**src/rtl/rotate_left_seq.sv**
```systemverilog
// Sequential rotate/shift-left unit: one step per cycle over CNT steps (ROL, SHL, RCL).
// Define ROTL_RCL_EN to build the rotate-through-carry datapath; otherwise MODE=10 runs as ROL.
module rotate_left_seq #(
  parameter int unsigned WIDTH = 16
) (
  input  logic             clk,
  input  logic             rst,
  input  logic             start,
  input  logic [WIDTH-1:0] A,
  input  logic [4:0]       CNT,
  input  logic [1:0]       MODE,
  input  logic             CIN,
  output logic [WIDTH-1:0] R,
  output logic             CF,
  output logic             OF,
  output logic             busy,
  output logic             done
);

  typedef enum logic [1:0] {StIdle, StRun, StDone} state_e;

  state_e           state_q, state_d;
  logic [WIDTH-1:0] r_q, r_d;
  logic             cf_q, cf_d;
  logic             of_q, of_d;
  logic [4:0]       cnt_q, cnt_d;
  logic [1:0]       mode_q, mode_d;
  logic             step_lsb;

  // Bit shifted into R[0]; ROL is the fallback for SHL-less and reserved encodings.
  always_comb begin
    step_lsb = r_q[WIDTH-1];
    if (mode_q == 2'b01) begin
      step_lsb = 1'b0;
    end
`ifdef ROTL_RCL_EN
    else if (mode_q == 2'b10) begin
      step_lsb = cf_q;
    end
`endif
  end

  always_comb begin
    state_d = state_q;
    r_d     = r_q;
    cf_d    = cf_q;
    of_d    = of_q;
    cnt_d   = cnt_q;
    mode_d  = mode_q;
    case (state_q)
      StIdle: begin
        if (start) begin
          r_d     = A;
          cf_d    = CIN;
          of_d    = 1'b0;
          mode_d  = MODE;
          cnt_d   = CNT;
          state_d = (CNT == 5'd0) ? StDone : StRun;
        end
      end
      StRun: begin
        r_d   = {r_q[WIDTH-2:0], step_lsb};
        cf_d  = r_q[WIDTH-1];
        cnt_d = cnt_q - 5'd1;
        if (cnt_q == 5'd1) begin
          // Overflow compares the post-step MSB with the post-step carry.
          of_d    = r_q[WIDTH-2] ^ r_q[WIDTH-1];
          state_d = StDone;
        end
      end
      StDone:  state_d = StIdle;
      default: state_d = StIdle;
    endcase
  end

  always_ff @(posedge clk) begin
    if (rst) begin
      state_q <= StIdle;
      r_q     <= '0;
      cf_q    <= 1'b0;
      of_q    <= 1'b0;
      cnt_q   <= 5'd0;
      mode_q  <= 2'b00;
    end else begin
      state_q <= state_d;
      r_q     <= r_d;
      cf_q    <= cf_d;
      of_q    <= of_d;
      cnt_q   <= cnt_d;
      mode_q  <= mode_d;
    end
  end

  assign R    = r_q;
  assign CF   = cf_q;
  assign OF   = of_q;
  assign busy = (state_q != StIdle);
  assign done = (state_q == StDone);

endmodule

```
**config.mk**
```make
export PLATFORM = asap7
export DESIGN_NAME = rotate_left_seq
export DESIGN_NICKNAME = d
export VERILOG_FILES = /design/src/rtl/rotate_left_seq.sv
export SDC_FILE = /design/constraint.sdc
export NUM_CORES = 1
export LEC_CHECK = 0
export BUFFER_PORTS_ARGS = -buffer_cell BUFx4_ASAP7_75t_R
export CORE_AREA = 1 1 7.5 7.7
export CORNER = BC
export DETAILED_ROUTE_END_ITERATION = 10
export DIE_AREA = 0 0 8.5 8.7
export PLACE_DENSITY = 0.83
export SYNTH_ARGS = -nofsm -noshare
export SYNTH_HDL_FRONTEND = slang
export SYNTH_SLANG_ARGS = --single-unit
```
**constraint.sdc**
```tcl
# times in ps, capacitances in fF
create_clock -name clk -period 170 [get_ports clk]
set_input_delay 17 -clock clk [delete_from_list [all_inputs] [get_ports clk]]
set_output_delay 17 -clock clk [all_outputs]
set_load 2 [all_outputs]
```
==> results of run 1 <==
[layout by cell type, fill, tap and decap left out]
cell type / netlist / routed
AO32x1: 1 / 1
XOR2x2: 1 / 1
AND3x1: 24 / 24
OA211x2: 20 / 20
OR3x1: 1 / 1
OR4x1: 2 / 2
BUFx4: 0 / 46
BUFx2: 7 / 8
AO221x1: 17 / 17
NOR2x1: 1 / 1
DFFHQNx1: 27 / 26
AO21x1: 2 / 2
INVx1: 24 / 24
AND4x1: 1 / 1
INVx2: 2 / 2
BUFx6f: 2 / 2
AND2x2: 4 / 4
BUFx3: 4 / 8
AOI21x1: 2 / 2
AOI211x1: 1 / 1
OA21x2: 9 / 9
OR2x2: 2 / 2
OR5x1: 2 / 2
AND5x1: 1 / 1
BUFx24: 0 / 1
DFFHQNx2: 0 / 1
NAND2x2: 2 / 2
NAND2x1: 8 / 8
[cells by family (layout without fill, tap and decap cells)]
family | count (synthesis) | in the layout | synth area share [%]
and+or+nand+nor | 48 | 48 | 20.95
buffers and inverters | 39 | 91 | 10.92
AOI/OAI and AO/OA | 52 | 52 | 30.29
xor gates and xnor gates | 1 | 1 | 0.7555
DFF | 27 | 27 | 37.09
[report_power, final]
group	leakage (nW)	internal [mW]	total (mW)	switching (mW)
clock network	0.587	0.103	0.184	0.0806
logic	12.6	0.131	0.232	0.101
registers	4.39	0.277	0.292	0.0155
total	17.5	0.510	0.708	0.197
[repair_timing]
action,CTS,global route
gates cloned,1,0
resized for setup,1,0
setup endpoints to repair,2,1
hold buffers,2,2
setup buffers,1,2
endpoints found under the hold margin,1,2
[worst max path at each step]
| stage | slack [ps] | endpoint | cells past startpoint |
|---|---|---|---|
| 2_1_floorplan | 21 | CF | 4 |
| 3_3_place_gp | 14 | mode_q[0] | 4 |
| 3_5_place_dp | 14 | mode_q[0] | 4 |
| 4_1_cts | 0.1 | done | 4 |
| 5_1_grt | -0.07 | done | 4 |
| 6_report | 2 | done | 4 |
[layout make-up]
type	count	area [um2]	share of cell area (%)
Clock buffer	4	0.6561	2.327
Timing Repair Buffer	61	6.051	21.46
Multi-Input combinational cell	101	11.04	39.14
Tap cell	48	1.400	4.964
Inverter	26	1.166	4.137
Sequential cell	27	7.888	27.97
[layer usage]
layer,part of all wire (%),wire length [um],up-vias,track usage (%)
M5,5.8,28,0,3.708
M3,49,236,172,15.76
M1,-,-,714,-
M7,0,0,-,0
M6,0,0,0,0
M4,14,69,37,3.030
M2,31,150,951,17.95
[per-stage QoR]
step                      TNS [ps]  instance area (um2)  total power [mW]
final                            0                28.20            0.7076
after global routing      -0.07340                28.20            0.7234
after CTS                        0                27.88            0.7047
after detailed placement         0                26.90            0.5269
after global placement           0                26.90            0.5237
after floorplan                  0                21.23            0.4577
[tightest hold or removal path, cell delays in order]
cell and delay, ps:
BUFx4 16, OA21x2 16, AND3x1 10
[registers in the layout, indices dropped and copies added, names as in the netlist]
name     cells
state_q      2
CF           1
cnt_q        5
R           16
OF           1
mode_q       2
==> results_dict.tcl, run 1 <==
set metrics [dict create \
    outcome "complete, no violations" \
    crit_fanout 6 \
    vias_per_cell 7.019 \
    synth_fp_nets 194 \
    worstSetupPathType "register to output port" \
    hold_end "cnt_q[3]" \
    grt_overflow 0 \
    synth_top_area_share_pct 37.09 \
    r2r_start "state_q[1]" \
    post-place-ws_ps 13.56 \
    ys_seq_area_share_pct 37.09 \
    area_growth_pct 32.83 \
    rows 24 \
    coreArea_um2 41.64 \
    crit_family "flip-flops" \
    vias 1874 \
    rrSetupSlack_ps 8 \
    cts_tree "done" \
    routabilityCongestion 0.5130 \
    drc 0 \
    clk_path_buf_depth 2 \
    drive_gt1_share_pct 48.40 \
    syn_inst 167 \
    crit_start "state_q[1]" \
    critPathSlowestCell "DFFHQNx2" \
    rr_worst_depth 5 \
    fillers 223 \
    required_ps 153 \
    ys.flop_type "DFFHQNx1" \
    yosys.area.top_type "DFFHQNx1" \
    diodes 0 \
    yosysMostFrequentCell "DFFHQNx1" \
    max_stage_delay_ps 52 \
    yosys_warnings 1 \
    placed_cells 255 \
    setup_violations 0 \
    drt_first_pass_iters 4 \
    insertion_delay_ps 40 \
    synth_area_per_cell_um2 0.1271 \
    final_antenna_net_count 0 \
    holdPathStages 3 \
    finalHoldViolCount 0 \
    die_y_um 8.700 \
    wire_per_inst_um 1.816 \
    cts.sinks 27 \
    cp_cell_sequence "BUFx6f > INVx2 > AND2x2 > BUFx4" \
    final_critical_path_setup_slack_ps 2.379 \
    async_flop_share_pct 0 \
    leakage_nw 17.55 \
    grt_pass1_vias 1754 \
    start_util_pct 50.98 \
    relSlewSlack_pct 77.05 \
    post-dp-hpwl_um 362.7 \
    cts.reportedPaths.clkPinSlew_ps 37 \
    ios 47 \
    htree_num_levels 1 \
    hold-worst-slack_ps 5.352 \
    fmax_mhz 5966 \
    ctsRootBufferMaster "BUFx2" \
    ys_seq_elements 27 \
    synth_cell_types 25 \
    timing.rr.end "R[5]" \
    drtIter0Drc 66 \
    hp-class "input pin to register" \
    synth_area_leaders "DFFHQNx1 (37%), AO221x1 (12%), OA211x2 (11%)" \
    tightest_slew_ps 73.44 \
    timing.critical_path.buf_inv 3 \
    dieArea_um2 73.95 \
    postLayoutCoreUtil_pct 67.72 \
    cts_inserted_buffers 3 \
    grt_max_degree 19 \
    p_per_area_nw_per_um2 25090 \
    drv_cap 0 \
    end_kind "output port" \
    grt.total_usage_pct 8.258 \
    arrival_ps 151 \
    fin_crit_sh_pct 98.60 \
    die_w_um 8.500 \
    grt_pass1_wl_um 775 \
    portBuffers 46 \
    synth.top_cells.by_count "DFFHQNx1 (27), AND3x1 (24), INVx1 (24), OA211x2 (20), AO221x1 (17)" \
    ir_drop_uv 5385 \
    fin_crit_ps 167.6 \
    slew_violations 0 \
    finalWirelength_um 485 \
    fin_nets 247 \
    instances_no_fill 267 \
    finClkSkew_ps 4.109 \
    min-delay-start "CNT[3]" \
    cp-start-kind "register" \
    synth_area_um2 21.23 \
]
No activity file was read; power rests on OpenSTA's default activity.
==> run 2, diff against run 1 <==
- clock period: 170 -> 164 ps (I/O delays scaled with it)
==> run 2 against run 1 <==
  * Global-route usage hardly changed
  * Hold slack improved by 2.8 ps
  * Worst setup slack gained 1.7 ps
  * Register-to-register slack got worse by 4 ps
  * Utilization down 0.39 points
  * Sequential share of layout area up 0.11 points
  * Wire length decreased by 0.82%
  * Die area unchanged
  * Count of clock-buffer cells in the layout unchanged
  * Largest cell class unchanged
  * Highest routed layer unchanged
==> results_dict.tcl, run 2 (synthesis gave the netlist of run 1 again) <==
set metrics [dict create \
    die_y_um 8.700 \
    placed_cells 257 \
    dieArea_um2 73.95 \
    routabilityCongestion 0.5094 \
    max_stage_delay_ps 48 \
    slew_violations 0 \
    postLayoutCoreUtil_pct 67.33 \
    p_seq_share_pct 46.5 \
    final_cell_mix "BUFx4 (45), DFFHQNx1 (27), INVx1 (24), AND3x1 (24), OA211x2 (20)" \
    vias 1902 \
    insertion_delay_ps 38 \
    clk_path_buf_depth 2 \
    fin_nets 249 \
    cp-start-kind "register" \
    power.total_uw 650.8 \
    cp_cell_sequence "BUFx6f > BUFx3 > NAND2x2 > BUFx3 > OA211x2" \
    grt.total_usage_pct 8.307 \
    post-place-ws_ps 10.53 \
    p_comb_share_pct 37.1 \
    ios 47 \
    coreArea_um2 41.64 \
    fin_crit_ps 159.9 \
    outcome "complete, no violations" \
    vias_per_cell 7.071 \
    cts_tree "done" \
    finClkSkew_ps 3.885 \
    finalWirelength_um 481 \
    timing.critical_path.buf_inv 3 \
    crit_family "buffers and inverters" \
    postPlaceCellArea_um2 26.96 \
    drtIter0Drc 74 \
    critPathSlowestCell "DFFHQNx1" \
    grt_overflow 0 \
    end_kind "register" \
    tightest_slew_ps 39.30 \
    drv_cap 0 \
    htree_num_levels 1 \
    wire_per_inst_um 1.788 \
    portBuffers 46 \
    worstSetupPathType "register to register" \
    crit_top_cell "BUFx3" \
    hold-worst-slack_ps 8.180 \
    arrival_ps 189 \
    final_cell_area_um2 28.04 \
    grt_pass1_wl_um 788 \
    drc 0 \
    post-dp-hpwl_um 367.8 \
    die_w_um 8.500 \
    ctsRootBufferMaster "BUFx2" \
    p_sw_share_pct 29.97 \
    rows 24 \
    start_util_pct 50.98 \
    fin_crit_sh_pct 97.49 \
    p_int_uw 455.7 \
    clkPwrFrac_pct 16.4 \
    relSlewSlack_pct 87.72 \
    diodes 0 \
    final_common_cell "BUFx4" \
    grt_max_degree 19 \
    drt_first_pass_iters 4 \
    rsz0062_at_grt "false" \
    hp-class "input pin to register" \
    cts.reportedPaths.clkPinSlew_ps 33 \
    setup_tns_ps 0 \
    instances_no_fill 269 \
    grt_pass1_vias 1832 \
    largest_reg_flops 16 \
    drive_gt1_share_pct 48.42 \
    setup_violations 0 \
    cts.sinks 27 \
    p_switching_uw 195.0 \
    fmax_mhz 6255 \
    final_antenna_net_count 0 \
    finalHoldViolCount 0 \
    required_ps 193 \
    area_growth_pct 32.08 \
    cts_inserted_buffers 3 \
    leakage_nw 17.38 \
    ir_drop_uv 4384 \
    p_per_area_nw_per_um2 23210 \
    final_critical_path_setup_slack_ps 4.125 \
    fillers 222 \
    crit_fanout 12 \
]
-- run 2: final timing paths --
path,start,to,slack [ps],depth (start not counted)
max reg2reg,state_q[1],R[11],4,5
min reg2reg,R[0],R[0],48,2
min,CNT[3],cnt_q[3],8,3
max,state_q[1],R[11],4,5
-- run 2: layout make-up --
| cell class | count | area [um2] | area share [%] |
|---|---|---|---|
| sequential | 27 | 7.873 | 28.08 |
| timing repair buffer | 63 | 6.182 | 22.05 |
| tap | 48 | 1.400 | 4.992 |
| inverter | 26 | 1.196 | 4.264 |
| multi-input combinational | 101 | 11.10 | 39.57 |
| clock buffer | 4 | 0.2916 | 1.040 |
-- run 2: power groups by stage --
stage                     Clock, mW  Sequential (mW)  Combinational [mW]
after floorplan                   0            0.310               0.164
after global placement            0            0.311               0.232
after detailed placement          0            0.311               0.235
after CTS                     0.108            0.302               0.239
after global routing          0.115            0.304               0.251
final                         0.107            0.302               0.242
-- run 2: what timing repair did --
item / CTS / global route
gates resized for setup: 3 / 4
setup buffers: 3 / 0
hold buffers: 2 / 2
setup endpoints to repair: 1 / 1
gates cloned: 1 / 0
endpoints found under the hold margin: 1 / 2
-- run 2: layer usage --
layer	up-vias	GRT usage (%)	routed length, um
M1	718	-	-
M5	0	3.534	31
M3	181	17.08	237
M2	965	16.82	148
M7	-	0	0
M4	38	2.914	63
M6	0	0	0
-- run 2: worst register-to-register path, stage by stage (launching register included) --
cell	delay [ps]
DFFHQNx1	48
BUFx6f	20
BUFx3	18
NAND2x2	17
BUFx3	24
OA211x2	25
==> run 3, diff against run 2 <==
- CORE_AREA: 1 1 7.5 7.7 -> 1 1 8.9 9.1
- DIE_AREA: 0 0 8.5 8.7 -> 0 0 9.9 10.1
- PLACE_DENSITY: 0.83 -> 0.62
==> run 3 against run 2 <==
  * Fmax shrank 2.1%
  * Total power is 0.57% higher
  * Worst setup slack got worse by 3.3 ps
  * Wire length decreased by 1.2%
  * Critical path depth is 1 higher
  * Sequential share of layout area down 0.49 points
  * Sequential cell count stayed put
  * Largest power group unchanged
==> results_dict.tcl, run 3 (synthesis gave the netlist of run 1 again) <==
set metrics [dict create \
    postLayoutCoreUtil_pct 46.54 \
    holdPathStages 3 \
    wl_m3_um 201 \
    hp-class "input pin to register" \
    postPlaceCellArea_um2 27.31 \
    cts_tree "done" \
    die_w_um 9.900 \
    power.total_uw 654.5 \
    final_cell_mix "BUFx4 (45), DFFHQNx1 (27), INVx1 (24), AND3x1 (24), OA211x2 (20)" \
    drc 0 \
    cts.sinks 27 \
    rsz0062_at_grt "true" \
    outcome "complete, no violations" \
    required_ps 194 \
    max_stage_delay_ps 48 \
    vias 1814 \
    ios 47 \
    post-place-ws_ps 6.383 \
    fmax_mhz 6127 \
    setup_violations 0 \
    ir_drop_uv 5360 \
    grt.total_usage_pct 5.951 \
    rrSetupSlack_ps 0.8 \
    drt_first_pass_iters 4 \
    tightest_slew_ps 39.52 \
    final_critical_path_setup_slack_ps 0.7784 \
    leakage_nw 17.64 \
    critPathSlowestCell "DFFHQNx1" \
    insertion_delay_ps 38 \
    grt_max_degree 27 \
    fin_crit_ps 163.2 \
    finClkSkew_ps 3.198 \
    route.m4.wl_um 53 \
    diodes 0 \
    cts.reportedPaths.clkPinSlew_ps 34 \
    coreArea_um2 61.31 \
    cp_cell_sequence "BUFx3 > BUFx6f > NAND2x2 > OA21x2 > AO221x1 > AND3x1" \
    final_common_cell "BUFx4" \
    area_growth_pct 34.41 \
    arrival_ps 193 \
    drv_cap 0 \
    start_util_pct 34.62 \
    die_y_um 10.10 \
    relSlewSlack_pct 87.65 \
    slew_violations 0 \
    clk_path_buf_depth 2 \
    dieArea_um2 99.99 \
    placed_cells 265 \
    final_antenna_net_count 0 \
    cp-start-kind "register" \
    finalWirelength_um 475 \
    fin_crit_sh_pct 99.53 \
    fin_nets 250 \
    wire_per_inst_um 1.696 \
    hold-worst-slack_ps 5.897 \
    drive_gt1_share_pct 48.20 \
    drtIter0Drc 30 \
    finalHoldViolCount 0 \
    grt_overflow 0 \
    timing.rr.end "R[0]" \
    grt_pass1_vias 1667 \
    grt_pass1_wl_um 760 \
    portBuffers 46 \
    instances_no_fill 280 \
    post-dp-hpwl_um 343.8 \
    worstSetupPathType "register to register" \
    p_per_area_nw_per_um2 22940 \
    min-delay-start "CNT[3]" \
    htree_num_levels 1 \
    ctsRootBufferMaster "BUFx2" \
    routabilityCongestion 0.5010 \
    final_cell_area_um2 28.53 \
    rr_worst_depth 6 \
    setup_tns_ps 0 \
    crit_fanout 8 \
    hold_end "cnt_q[3]" \
    rows 29 \
    drt-m2-wl_um 196 \
    largest_reg_flops 16 \
    vias_per_cell 6.479 \
    cts_inserted_buffers 3 \
    end_kind "register" \
    r2r_start "state_q[1]" \
]
-- run 3: changes by cell type in the layout (fill, tap and decap cells not counted), sizes merged --
cell,previous run,this run
NAND2,10,11
-- run 3: final cells by class --
type / instances / area [um2]
clock buffer: 4 / 0.2916
fill: 329 / 32.78
inverter: 26 / 1.196
multi-input combinational: 102 / 11.12
sequential: 27 / 7.873
tap: 58 / 1.691
timing repair buffer: 63 / 6.357
-- run 3: worst max-delay path by stage --
stage,endpoint,cells after the start,from,slack [ps]
floorplan,CF,4,state_q[1],15
global placement,cnt_q[0],5,state_q[1],8
detailed placement,cnt_q[0],5,state_q[1],6
CTS,R[0],6,state_q[1],-3
global route,R[0],6,state_q[1],-5
finish,R[0],6,state_q[1],0.8
-- run 3: power breakdown --
part	switching (mW)	internal, mW
Combinational	0.104	0.138
Clock	0.0766	0.0329
Sequential	0.0160	0.287
-- run 3: repair_timing --
item                       in CTS  in global routing
gates resized for setup         0                  3
gates cloned                    1                  1
setup buffers                   3                  2
pin swaps                       2                  3
hold endpoints to repair        1                  2
hold buffers                    2                  2
setup endpoints to repair       2                 14
-- run 3: critical path, delay by kind of cell, from the launching register on --
kind	cells	cell delay, ps
AND/OR/NAND/NOR	2	31
AO/OA/AOI/OAI	2	40
buffers and inverters	2	34
flip-flops	1	48
-- run 3: layer usage --
layer | up-vias | GRT usage [%] | share of wire, %
M7 | - | 0 | 0
M6 | 0 | 0 | 0
M5 | 0 | 2.373 | 4.8
M4 | 24 | 2.271 | 11
M3 | 143 | 10.40 | 42
M2 | 926 | 14.21 | 41
M1 | 721 | - | -
